==> config.mk <==
export PLATFORM = ihp-sg13g2
export DESIGN_NAME = mem_wb_stage
export DESIGN_NICKNAME = d
export VERILOG_FILES = /design/src/rtl/mem_wb_stage_pkg.sv /design/src/rtl/mem_req_fsm.sv /design/src/rtl/mem_wb_stage.sv
export SDC_FILE = /design/constraint.sdc
export NUM_CORES = 1
export LEC_CHECK = 0
export BUFFER_PORTS_ARGS = -buffer_cell sg13g2_buf_2
export CAP_MARGIN = 20
export CORE_MARGIN = 17
export CORE_UTILIZATION = 56
export DETAILED_ROUTE_END_ITERATION = 12
export GPL_TIMING_DRIVEN = 1
export PLACE_DENSITY = 0.89
export SYNTH_ARGS = -nofsm -noshare
export SYNTH_HDL_FRONTEND = slang
export SYNTH_SLANG_ARGS = --single-unit
==> constraint.sdc <==
create_clock -name clock -period 2.1 [get_ports clock]
set_clock_uncertainty 0.15 [all_clocks]
set_input_delay 0.105 -clock clock [delete_from_list [all_inputs] [get_ports clock]]
set_output_delay 0.105 -clock clock [all_outputs]
set_load 0.02 [all_outputs]
==> src/rtl/mem_wb_stage_pkg.sv <==
// Shared definitions for the MEM->WB stage: memory opcodes, the CPU execute phase
// and the request FSM state encoding.
package mem_wb_stage_pkg;

    localparam int OPW = 5;

    localparam logic [OPW-1:0] OP_LOAD  = 5'b01000;
    localparam logic [OPW-1:0] OP_STORE = 5'b01001;

    localparam logic EXEC = 1'b1;

    typedef enum logic {
        IDLE = 1'b0,
        WAIT = 1'b1
    } mem_fsm_e;

    function automatic logic is_mem_op(input logic [OPW-1:0] op);
        return (op == OP_LOAD) || (op == OP_STORE);
    endfunction

endpackage

==> src/rtl/mem_req_fsm.sv <==
// Data-memory request engine: IDLE/WAIT FSM, req/ack interface registers, kill flag
// and, when MEM_TIMEOUT_EN is defined, the WAIT-state timeout counter.
module mem_req_fsm
    import mem_wb_stage_pkg::*;
#(
    parameter int DW          = 16,
    parameter int IW          = 16,
    parameter int AW          = 8,
    parameter int TIMEOUT_CYC = 15
) (
    input  logic          clock,
    input  logic          reset,
    input  logic          state,
    input  logic [IW-1:0] mem_ir,
    input  logic          mem_valid,
    input  logic [AW-1:0] mem_addr,
    input  logic [DW-1:0] st_data,
    input  logic          flush,
    output logic          d_req,
    output logic          d_we,
    output logic [AW-1:0] d_addr,
    output logic [DW-1:0] d_dataout,
    input  logic [DW-1:0] d_datain,
    input  logic          d_ack,
    output logic          accept,
    output logic          busy,
    output logic          done,
    output logic          done_kill,
    output logic          abort,
    output logic [IW-1:0] done_ir,
    output logic [DW-1:0] done_data,
    output logic          mem_err
);

    mem_fsm_e       fsm_q, fsm_d;
    logic [OPW-1:0] op;
    logic           kill_q;
    logic [IW-1:0]  ir_q;

    assign op = mem_ir[IW-1 -: OPW];

    always_comb begin
        // NOTE: every signal driven here gets a default first, so no path can infer a latch.
        fsm_d     = fsm_q;
        busy      = (fsm_q == WAIT);
        accept    = (fsm_q == IDLE) && (state == EXEC) && mem_valid && !flush && is_mem_op(op);
        done      = busy && d_ack;
        done_kill = kill_q || flush;
        done_ir   = ir_q;
        done_data = d_we ? d_dataout : d_datain;
        case (fsm_q)
            IDLE: if (accept) fsm_d = WAIT;
            WAIT: if (d_ack || abort) fsm_d = IDLE;
        endcase
    end

    always_ff @(posedge clock) begin
        // NOTE: sequential state uses non-blocking assignments; reset is sampled on the clock edge.
        if (reset) fsm_q <= IDLE;
        else       fsm_q <= fsm_d;
    end

    // A flush during WAIT only marks the result dead; the bus transaction always finishes.
    always_ff @(posedge clock) begin
        if (reset) begin
            d_req     <= 1'b0;
            d_we      <= 1'b0;
            d_addr    <= '0;
            d_dataout <= '0;
            ir_q      <= '0;
            kill_q    <= 1'b0;
        end else if (accept) begin
            d_req     <= 1'b1;
            d_we      <= (op == OP_STORE);
            d_addr    <= mem_addr;
            d_dataout <= st_data;
            ir_q      <= mem_ir;
            kill_q    <= 1'b0;
        end else if (busy) begin
            if (d_ack || abort) d_req  <= 1'b0;
            if (flush)          kill_q <= 1'b1;
        end
    end

`ifdef MEM_TIMEOUT_EN
    localparam int CW = $clog2(TIMEOUT_CYC + 1);

    logic [CW-1:0] wait_cnt_q;
    logic          mem_err_q;

    // An ack arriving on the last allowed WAIT cycle still completes normally.
    assign abort   = busy && !d_ack && (wait_cnt_q == CW'(TIMEOUT_CYC - 1));
    assign mem_err = mem_err_q;

    always_ff @(posedge clock) begin
        if (reset) begin
            wait_cnt_q <= '0;
            mem_err_q  <= 1'b0;
        end else begin
            mem_err_q <= abort;
            if (accept)    wait_cnt_q <= '0;
            else if (busy) wait_cnt_q <= wait_cnt_q + 1'b1;
        end
    end
`else
    localparam int unused_timeout_cyc = TIMEOUT_CYC;

    assign abort   = 1'b0;
    assign mem_err = 1'b0;
`endif

endmodule

==> src/rtl/mem_wb_stage.sv <==
// MEM->WB pipeline stage: WB result registers and upstream stall around mem_req_fsm.
// Optional WAIT timeout is enabled by defining MEM_TIMEOUT_EN.
module mem_wb_stage
    import mem_wb_stage_pkg::*;
#(
    parameter int DW          = 16,
    parameter int IW          = 16,
    parameter int AW          = 8,
    parameter int TIMEOUT_CYC = 15
) (
    input  logic          clock,
    input  logic          reset,
    input  logic          state,
    input  logic [IW-1:0] mem_ir,
    input  logic          mem_valid,
    input  logic [DW-1:0] reg_C,
    input  logic [DW-1:0] st_data,
    input  logic          flush,
    output logic          d_req,
    output logic          d_we,
    output logic [AW-1:0] d_addr,
    output logic [DW-1:0] d_dataout,
    input  logic [DW-1:0] d_datain,
    input  logic          d_ack,
    output logic          mem_stall,
    output logic [IW-1:0] wb_ir,
    output logic [DW-1:0] reg_C1,
    output logic          wb_valid,
    output logic          mem_err
);

    logic          accept;
    logic          busy;
    logic          done;
    logic          done_kill;
    logic          abort;
    logic [IW-1:0] done_ir;
    logic [DW-1:0] done_data;

    mem_req_fsm #(
        .DW          (DW),
        .IW          (IW),
        .AW          (AW),
        .TIMEOUT_CYC (TIMEOUT_CYC)
    ) u_req (
        .clock     (clock),
        .reset     (reset),
        .state     (state),
        .mem_ir    (mem_ir),
        .mem_valid (mem_valid),
        .mem_addr  (reg_C[AW-1:0]),
        .st_data   (st_data),
        .flush     (flush),
        .d_req     (d_req),
        .d_we      (d_we),
        .d_addr    (d_addr),
        .d_dataout (d_dataout),
        .d_datain  (d_datain),
        .d_ack     (d_ack),
        .accept    (accept),
        .busy      (busy),
        .done      (done),
        .done_kill (done_kill),
        .abort     (abort),
        .done_ir   (done_ir),
        .done_data (done_data),
        .mem_err   (mem_err)
    );

    assign mem_stall = accept || (busy && !d_ack);

    // While a transaction is outstanding the CPU phase is ignored; reg_C1 only moves on a real result.
    always_ff @(posedge clock) begin
        if (reset) begin
            wb_ir    <= '0;
            reg_C1   <= '0;
            wb_valid <= 1'b0;
        end else if (busy) begin
            if (done) begin
                if (done_kill) begin
                    wb_ir    <= '0;
                    wb_valid <= 1'b0;
                end else begin
                    wb_ir    <= done_ir;
                    reg_C1   <= done_data;
                    wb_valid <= 1'b1;
                end
            end else if (abort) begin
                wb_ir    <= '0;
                wb_valid <= 1'b0;
            end
        end else if (state == EXEC) begin
            if (flush || !mem_valid || accept) begin
                wb_ir    <= '0;
                wb_valid <= 1'b0;
            end else begin
                wb_ir    <= mem_ir;
                reg_C1   <= reg_C;
                wb_valid <= 1'b1;
            end
        end
    end

endmodule

==> Word-level counts from Yosys, hierarchy flattened <==
Cells that the tools add are included.
{ "word_totals": {"register_bits": 77, "output_inout_bits": 61, "word_cells": 60} }
{ "op_classes": {"n_eq_ne": 5, "mux": 22, "n_bitwise": 1, "n_reduce_logical": 22} }
{ "op_table": {"columns": ["cell", "n"], "rows": [
  ["16-bit 2-to-1 mux", 11],
  ["5-bit by 4-bit equality test with 1-bit output, second input constant", 2],
  ["1-bit 2-to-1 mux", 10],
  ["1-bit logical AND", 6],
  ["2-bit AND reduction", 3],
  ["2-bit nonzero test", 3],
  ["1-bit logical OR", 5],
  ["2-bit != test, second input constant", 2],
  ["4-bit AND reduction", 1],
  ["1-bit logical NOT", 3],
  ["2-bit by 1-bit != test with 1-bit output, second input constant", 1],
  ["1-bit case mux with 2 select lines", 1],
  ["2-bit OR reduction", 1],
  ["1-bit NOT", 1]
]} }

==> Logic depth before layout (Yosys ltp) <==
Gate-level depths: netlist (run 1).
{ "depth": {"word_depth": 9, "ltp_mapped": 6, "depth_no_buf": 4} }

==> Hierarchy <==
A second synthesis (run 1) with hierarchy kept.
{ "hier_totals": {"cells_unflattened": 408, "area_unflattened_um2": 7393.7} }
{ "by_module_without_submodules": {"columns": ["mod", "instances", "cells_per_inst", "area_each_um2", "seq_area_each_um2"], "rows": [
  ["mem_req_fsm", 1, 211, 4174.9, 2155.5],
  ["mem_wb_stage", 1, 197, 3218.7, 1616.6]
]} }

==> Least setup slack after synthesis (run 1) <==
OpenSTA, ideal clock, no wires.
{ "synth_path": {"path_type": "reg-to-reg", "startpoint": "register u_req.fsm_q, in the netlist u_req.busy", "endpoint": "register u_req.fsm_q, in the netlist u_req.busy", "setup_ns": 0.118, "arrival_time_ns": 0.891, "t_required_ns": 1.832, "setup_slack_ns": 0.941, "stages_incl_launch_ff": 6, "path_buffers": 2, "period_less_slack_ns": 1.159, "path_cell_list": "dfrbpq_1 -> buf_2 -> buf_1 -> inv_1 -> o21ai_1 -> and2_1"} }
{ "synth_between": {"elab_chain_cells": 7} }
{ "synth_rtl": {"columns": ["element", "line", "text"], "rows": [
  ["start: declaration", "mem_req_fsm.sv:35", "mem_fsm_e fsm_q, fsm_d;"],
  ["start signal: assignment", "mem_req_fsm.sv:60", "else fsm_q <= fsm_d;"],
  ["1-bit NOT", "mem_req_fsm.sv:46, mem_req_fsm.sv:51", null],
  ["1-bit logical AND (4 in a row)", "mem_req_fsm.sv:46", "accept = (fsm_q == IDLE) && (state == EXEC) && mem_valid && !flush && is_mem_op(op);"],
  ["1-bit 2-to-1 mux", "mem_req_fsm.sv:52", "IDLE: if (accept) fsm_d = WAIT;"],
  ["1-bit case mux with 2 select lines *", "mem_req_fsm.sv:51", "case (fsm_q)"]
]} }
Mark *: on every way between the ends. The rest lies on a longest branch, timed or not.
A chain may end at the register's enable or synchronous reset.

==> Worst setup path in the final report (run 1) <==
{ "layout_path": {"startpoint": "register u_req.fsm_q, in the netlist u_req.busy", "endpoint": "register u_req.ir_q[4], in the netlist u_req.done_ir[4]"} }
{ "layout_between": {"elab_chain_cells": 5} }
{ "layout_rtl": {"columns": ["element", "line", "text"], "rows": [
  ["1-bit NOT", "mem_req_fsm.sv:46", null],
  ["1-bit logical AND (4 in a row)", "mem_req_fsm.sv:46", null],
  ["end signal: assignment", "mem_req_fsm.sv:77", "ir_q <= mem_ir;"],
  ["end: declaration", "mem_req_fsm.sv:38", "logic [IW-1:0] ir_q;"]
]} }
No other way between the ends.

==> run metrics, run 1 <==
LEAKAGE=213.4 nW; die area=0.02141 sq mm; mean post-synth cell area=16.28 sq um; most frequent cells in the layout=130 x buf_2, 84 x a21oi_1, 78 x nand2_1; CTS tree=built; final worst-path cycle share=0.9587; DRC Markers=0; min Tclk post-route=2.013 ns; Placement Setup Slack=0.5688 ns; routability cong.=0.5147; share of cells above drive strength 1=0.2062; initial antenna violation count=0; most area-consuming cells after synthesis=dfrbpq_1 53%, a21oi_1 11%, nand2_1 8.0%, o21ai_1 6.2%, mux2_1 4.1%; Final Core Density=0.8409; final setup vio count=0; clk buf depth=2; RSZ-0062 raised after global routing=no; nets=806; Min Hold Slack=0.02699 ns; register area share after synthesis=0.5339; core box area=0.01226 sq mm; clk slew on worst S/H paths=0.03 ns; Synth warnings=1; pin count of the biggest net entering global routing=17; drt initial violations=547; max-fanout violation count=1; global-route wire length before repair=30.91 mm; failing checks=max-fanout violations; Area Growth Syn to Fin=45.92%; HPWL Detailed=13.10 mm; Cell Pwr Density=319.7 mW/mm^2; vias in the first global route=4345; Worst Hold Class=input port to flop; std cell rows=29; routed wl Metal4=2.461 mm; Worst Setup End Kind=flop; Metal3 WL post-DR=7.461 mm; wire per inst=28.06 um; status=complete, but fails checks; Inserted Clock Buffers=17; Crit path arrival time=2.08 ns; Starting Density=0.5763; CP startpoint kind=flop; Primary FF master, synth=dfrbpq_1; H-tree Lvls=4; I/O Buffers=129; post-synthesis register bit count=77; post-route ant nets=0; chip width=146.3 um; via total after detailed routing=4491; Metal2 WL=10.70 mm; Synth top area share=0.5339; aggregate routed wire length=20.68 mm; area of the mapped netlist=0.007065 sq mm; n_diodes=0; fmax=0.4967 GHz; Final TNS setup=0 ns; die span in y=146.3 um; Tot GR Track Use=0.1303; Cell variety after synth=28; Fin. Hold Viols=0; Setup WS post-layout=0.08675 ns; Root Driver=buf_4; via/cell ratio=6.094; critical path class=flop to flop; Tap Count=0; max_cap viols=0; commonest non-fill, non-tap cell in the layout=buf_2; Yosys top cell by area=dfrbpq_1; max-slew violations=0; final global-route overflow total=0; worst-path fanout max=8; Worst EP required=2.16 ns; Rel. slew slack=0.7831; Skew-Pair Late Insertion Delay=0.33 ns; Synth Instances=434; # IOs=131; VDD IR-drop max=6.475 mV; first drt pass iteration count=4; clk sinks=77; r2r setup slk=0.09 ns; Worst Tran Pin Value=0.5439 ns; overall power=3.296 mW
## cells in the mapped netlist (3+ instances only)
| cell type | count |
|---|---|
| a21oi_1 | 84 |
| a22oi_1 | 3 |
| and2_1 | 5 |
| buf_1 | 21 |
| buf_2 | 10 |
| buf_8 | 4 |
| dfrbpq_1 | 77 |
| inv_1 | 4 |
| mux2_1 | 16 |
| nand2_1 | 78 |
| nand2b_1 | 17 |
| nand3_1 | 14 |
| nor2_1 | 6 |
| nor2b_1 | 17 |
| o21ai_1 | 48 |
| or2_1 | 13 |
## critical path: stages, from the launching register on
cell	delay [ns]
dfrbpq_1	0.26
nor2b_2	0.18
nand4_1	0.51
buf_1	0.24
nand2_1	0.09
a21oi_1	0.08
dlygate4sd3_1	0.39
## layout make-up
class	instances	area, sq um
Sequential cell	77	3772
Inverter	4	21.77
Clock inverter	3	16.33
Tie cell	78	566.1
Multi-Input combinational cell	314	2890
Fill cell	417	1950
Timing Repair Buffer	244	2651
Clock buffer	17	391.9
## cell families (layout without fill, tap and decap cells)
family | after synthesis | count (layout) | synth area share
buffers and inverters | 41 | 268 | 0.05496
flip-flops | 77 | 77 | 0.5339
other | 2 | 78 | 0.002054
AO/OA/AOI/OAI | 138 | 138 | 0.1798
AND/OR/NAND/NOR | 160 | 160 | 0.1882
multiplexers | 16 | 16 | 0.04109
## metrics by stage
stage                     instances  instance area (sq um)
final                           737                  10310
after global routing            737                  10310
after CTS                       737                  10310
after detailed placement        646                   8742
after global placement          646                   8742
after floorplan                 510                   7617
## flip-flops by register name, summed over array words and instances, names as in the netlist
register         count
reg_C1              16
u_req.busy           1
u_req.d_addr         8
u_req.d_dataout     16
u_req.d_req          1
u_req.d_we           1
u_req.done_ir       16
u_req.kill_q         1
wb_ir               16
wb_valid             1
## power breakdown
| part | internal, mW | total [mW] | switching [mW] |
|---|---|---|---|
| Clock | 0.577 | 0.956 | 0.378 |
| Sequential | 2.02 | 2.03 | 0.0116 |
| Combinational | 0.157 | 0.307 | 0.150 |
| Total | 2.76 | 3.30 | 0.540 |
## per-layer routing
layer,GRT usage,share of wire,up-vias
Metal1,-,-,2060
Metal3,0.1625,0.36,325
Metal5,0,0.0024,-
Metal4,0.03422,0.12,13
Metal2,0.3532,0.52,2093
## path summary, 6_finish.rpt
check	startpoint	endpoint	cells after the start
worst max register to register	u_req.busy	u_req.done_ir[4]	6
worst min-delay path	d_datain[7]	reg_C1[7]	4
worst min register to register	u_req.done_ir[15]	u_req.done_ir[15]	1
worst max-delay path	u_req.busy	u_req.done_ir[4]	6
## repair_timing
action,4_1_cts,5_1_grt
setup buffers,0,0
setup endpoints to repair,0,0
gates resized for setup,0,0
hold buffers,71,0
hold endpoints to repair,73,0
No activity file was read; power rests on OpenSTA's default activity.
==> inputs of run 2 (changes only) <==
RECOVER_POWER = 25   (was not set)
==> run 2 against run 1 <==
  * The run still ends with max-fanout violations unresolved
  * First-iteration DRC count is 4.6% higher
  * Largest power group unchanged
  * Clock power hardly changed
  * Sequential cell count stayed put
  * Combinational power is 2% lower
  * Via count is 1.0% higher
  * Worst setup slack better by 0.020 ns
  * Final cell count stayed put
==> run metrics, run 2 (synthesis gave the netlist of run 1 again) <==
core box area=0.01226 sq mm; crit path cell chain=nor2b_2, nand4_1, buf_1, nand2_1, a21oi_1, dlygate4sd3_1; Tot GR Track Use=0.1303; Register Area=0.003772 sq mm; most frequent cells in the layout=96 x buf_2, 84 x a21oi_1, 78 x nand2_1; vias in the first global route=4345; Worst path max stage delay=0.50 ns; min Tclk post-route=1.993 ns; final worst-path cycle share=0.9492; RSZ-0062 raised after global routing=no; Finished Layout Cells=737; initial antenna violation count=0; Fin. Hold Viols=0; cell area after layout=0.01025 sq mm; final global-route overflow total=0; Skew-Pair Late Insertion Delay=0.33 ns; first drt pass iteration count=4; final setup vio count=0; critical path class=flop to flop; DP Area=0.008742 sq mm; std cell rows=29; global-route wire length before repair=30.91 mm; LEAKAGE=211.7 nW; # IOs=131; share of cells above drive strength 1=0.1601; Rel. slew slack=0.7914; worst-path fanout max=8; DP Cell Count=646; VDD IR-drop max=6.474 mV; wire per inst=27.94 um; Starting Density=0.5763; max-slew violations=0; footprint of the multi-input gates=0.002890 sq mm; max_cap viols=0; n_diodes=0; routability cong.=0.5147; commonest non-fill, non-tap cell in the layout=buf_2; clk slew on worst S/H paths=0.03 ns; chip width=146.3 um; CP startpoint kind=flop; via/cell ratio=6.157; fmax=0.5016 GHz; max-fanout violation count=1; # Post-CTS Setup Buffers=0; CP Buf/Inv Count=2; Worst EP required=2.16 ns; Area Growth Syn to Fin=45.04%; Min Hold Slack=0.02799 ns; crit-path leading delay family=simple AND/OR/NAND/NOR gates; I/O Buffers=129; # resized after CTS=0; Final TNS setup=0 ns; drt initial violations=572; via total after detailed routing=4538; nets=806; die span in y=146.3 um; clk buf depth=2; Layout fillers=436; HPWL Detailed=13.10 mm; CTS tree=built; pin count of the biggest net entering global routing=17; failing checks=max-fanout violations; Worst Hold Class=input port to flop; CP max-delay cell=nand4_1; status=complete, but fails checks; Inserted Clock Buffers=17; Tap Count=0; Crit path arrival time=2.06 ns; clk sinks=77; die area=0.02141 sq mm; Cell Pwr Density=321.1 mW/mm^2; Root Driver=buf_4; Worst Tran Pin Value=0.5232 ns; Worst Setup End Kind=flop; H-tree Lvls=4; aggregate routed wire length=20.59 mm; DRC Markers=0; post-route ant nets=0
==> run 2: cell count changes in the layout (fill, tap and decap cells not counted) <==
cell,previous run,this run
buf_2,130,96
buf_1,43,77
==> run 2: path summary, 6_finish.rpt <==
kind | startpoint | end | slack (ns) | depth (start not counted)
max | u_req.busy | u_req.done_ir[4] | 0.11 | 6
min | d_datain[7] | reg_C1[7] | 0.03 | 4
max reg2reg | u_req.busy | u_req.done_ir[4] | 0.11 | 6
min reg2reg | u_req.done_ir[15] | u_req.done_ir[15] | 0.13 | 1
==> run 2: timing repair <==
action / 4_1_cts / 5_1_grt
hold buffers: 71 / 0
endpoints found under the setup margin: 0 / 0
hold endpoints to repair: 73 / 0
==> run 2: per-layer routing <==
layer   wire, um  global-route usage  share of wire
Metal2     10480              0.3532           0.51
Metal3      7442              0.1625           0.36
Metal4      2644             0.03422           0.13
Metal5        31                   0         0.0015
==> run 2: power by group <==
group / switching [mW] / internal [mW] / total [mW]
logic: 0.149 / 0.153 / 0.302
clock network: 0.378 / 0.577 / 0.955
registers: 0.0113 / 2.02 / 2.03
==> run 2: worst min-delay path, delay by kind of cell <==
kind / cells / cell delay (ns)
mux: 1 / 0.12
buf+inv: 1 / 0.06
compound gates: 2 / 0.18
==> run 2: layout make-up <==
type                            count  area share
Sequential cell                    77      0.3681
Multi-Input combinational cell    314      0.2820
Timing Repair Buffer              244      0.2527
Tie cell                           78     0.05524
Clock buffer                       17     0.03824
Inverter                            4    0.002125
Clock inverter                      3    0.001593
==> run 2: stage by stage <==
| step | util | setup slack (ns) | power, mW |
|---|---|---|---|
| after floorplan | - | 0.9411 | 2.166 |
| after global placement | 0.7130 | 0.6150 | 2.255 |
| after detailed placement | 0.7130 | 0.5688 | 2.260 |
| after CTS | 0.8409 | 0.2278 | 3.278 |
| after global routing | 0.8359 | 0.03947 | 3.377 |
| final | 0.8359 | 0.1066 | 3.291 |
==> inputs of run 3 (changes only) <==
CORE_MARGIN = 25   (was 17)
clock period = 2.3 ns   (was 2.1 ns; I/O delays follow)
==> run 3 against run 2 <==
  * The run still ends with max-fanout violations unresolved
  * Clock-buffer cell count unchanged
  * Combinational power decreased by 7.9%
  * Die area increased by 23%
  * Critical path depth increased by 2
  * Non-clock buffer count increased by 2
  * Clock power decreased by 6.7%
  * Cell area about the same
  * Sequential share of layout area about the same
  * Register-to-register slack improved by 0.29 ns
  * Global-route usage decreased by 1.8 points
  * Wire length increased by 5.9%
  * Largest cell class unchanged
  * Highest routed layer unchanged
==> run metrics, run 3 (synthesis gave the netlist of run 1 again) <==
Metal2 WL=10.93 mm; Tot GR Track Use=0.1121; vias in the first global route=4241; clk sinks=77; pin count of the biggest net entering global routing=17; core box area=0.01226 sq mm; n_diodes=0; CTS tree=built; first drt pass iteration count=5; post-route ant nets=0; std cell rows=29; Starting Density=0.5763; RSZ-0062 raised after global routing=no; H-tree Lvls=4; nets=808; Rel. slew slack=0.8215; Worst Hold Class=input port to flop; most used cell, CP=buf_1; crit-path leading delay family=buffers and inverters; status=complete, but fails checks; wire per inst=29.50 um; Placement Setup Slack=0.7380 ns; Skew-Pair Late Insertion Delay=0.34 ns; I/O Buffers=129; LEAKAGE=211.1 nW; share of cells above drive strength 1=0.1597; Root Driver=buf_4; CP max-delay cell=dlygate4sd3_1; routability cong.=0.5534; worst-path fanout max=8; routed wl Metal4=2.622 mm; global-route wire length before repair=32.08 mm; highest routing layer actually used=Metal5; HPWL Detailed=14.52 mm; Setup WS post-layout=0.3959 ns; clk buf depth=2; critical path class=flop to flop; Worst Tran Pin Value=0.4475 ns; Worst Setup End Kind=flop; final global-route overflow total=0; Metal3 WL post-DR=8.190 mm; Final TNS setup=0 ns; fmax=0.5252 GHz; Inserted Clock Buffers=17; Worst EP required=2.37 ns; min Tclk post-route=1.904 ns; final worst-path cycle share=0.8279; # IOs=131; drt initial violations=379; via/cell ratio=5.907; CP Buf/Inv Count=5; Cell Pwr Density=295.3 mW/mm^2; Crit path arrival time=1.97 ns; crit path cell chain=buf_1, buf_1, buf_1, buf_1, o21ai_1, a21oi_1, dlygate4sd3_1, mux2_1; failing checks=max-fanout violations; die span in y=162.3 um; DRC Markers=0; commonest non-fill, non-tap cell in the layout=buf_2; Min Hold Slack=0.03111 ns; Worst path max stage delay=0.38 ns; max_cap viols=0; chip width=162.3 um; VDD IR-drop max=4.921 mV; initial antenna violation count=0; max-slew violations=0; Area Growth Syn to Fin=44.94%; max-fanout violation count=1; Tap Count=0; final setup vio count=0; most frequent cells in the layout=95 x buf_2, 84 x a21oi_1, 82 x buf_1; aggregate routed wire length=21.80 mm; die area=0.02635 sq mm; CP startpoint kind=flop; via total after detailed routing=4365; Fin. Hold Viols=0; clk slew on worst S/H paths=0.03 ns
[run 3: final timing paths]
check | start | endpoint | slack (ns) | depth (start not counted)
worst max-delay path | u_req.busy | reg_C1[12] | 0.40 | 8
worst min-delay path | d_datain[1] | reg_C1[1] | 0.03 | 4
worst max register to register | u_req.busy | reg_C1[12] | 0.40 | 8
worst min register to register | u_req.done_ir[15] | u_req.done_ir[15] | 0.13 | 1
[run 3: area by class of cell]
class | instances | area (sq um)
Clock buffer | 17 | 391.9
Clock inverter | 3 | 16.33
Fill cell | 442 | 2019
Inverter | 4 | 21.77
Multi-Input combinational cell | 314 | 2890
Sequential cell | 77 | 3772
Tie cell | 78 | 566.1
Timing Repair Buffer | 246 | 2582
[run 3: per-layer routing]
| layer | vias to the layer above | GRT usage |
|---|---|---|
| Metal5 | - | 0 |
| Metal4 | 7 | 0.02265 |
| Metal3 | 304 | 0.1466 |
| Metal2 | 1993 | 0.3005 |
| Metal1 | 2061 | - |
[run 3: timing repair]
action	4_1_cts	5_1_grt
endpoints found under the hold margin	71	2
gates resized for setup	0	0
setup buffers	0	0
hold buffers	66	2
[run 3: tightest hold or removal path, cell delays in order]
cell	delay [ns]
buf_2	0.06
o21ai_1	0.08
a21oi_1	0.11
mux2_1	0.10
[run 3: power breakdown]
group	switching (mW)	total [mW]	internal [mW]
Sequential	0.0104	1.86	1.85
Clock	0.362	0.891	0.528
Combinational	0.137	0.278	0.140
Total	0.510	3.02	2.51
[run 3: metrics by stage]
step | cell area, sq um | cells | utilization | power, mW
2_1_floorplan | 7617 | 510 | - | 1.977
3_3_place_gp | 8784 | 651 | 0.7164 | 2.061
3_5_place_dp | 8784 | 651 | 0.7164 | 2.067
4_1_cts | 10270 | 737 | 0.8377 | 3.005
5_1_grt | 10240 | 739 | 0.8353 | 3.107
6_report | 10240 | 739 | 0.8353 | 3.024
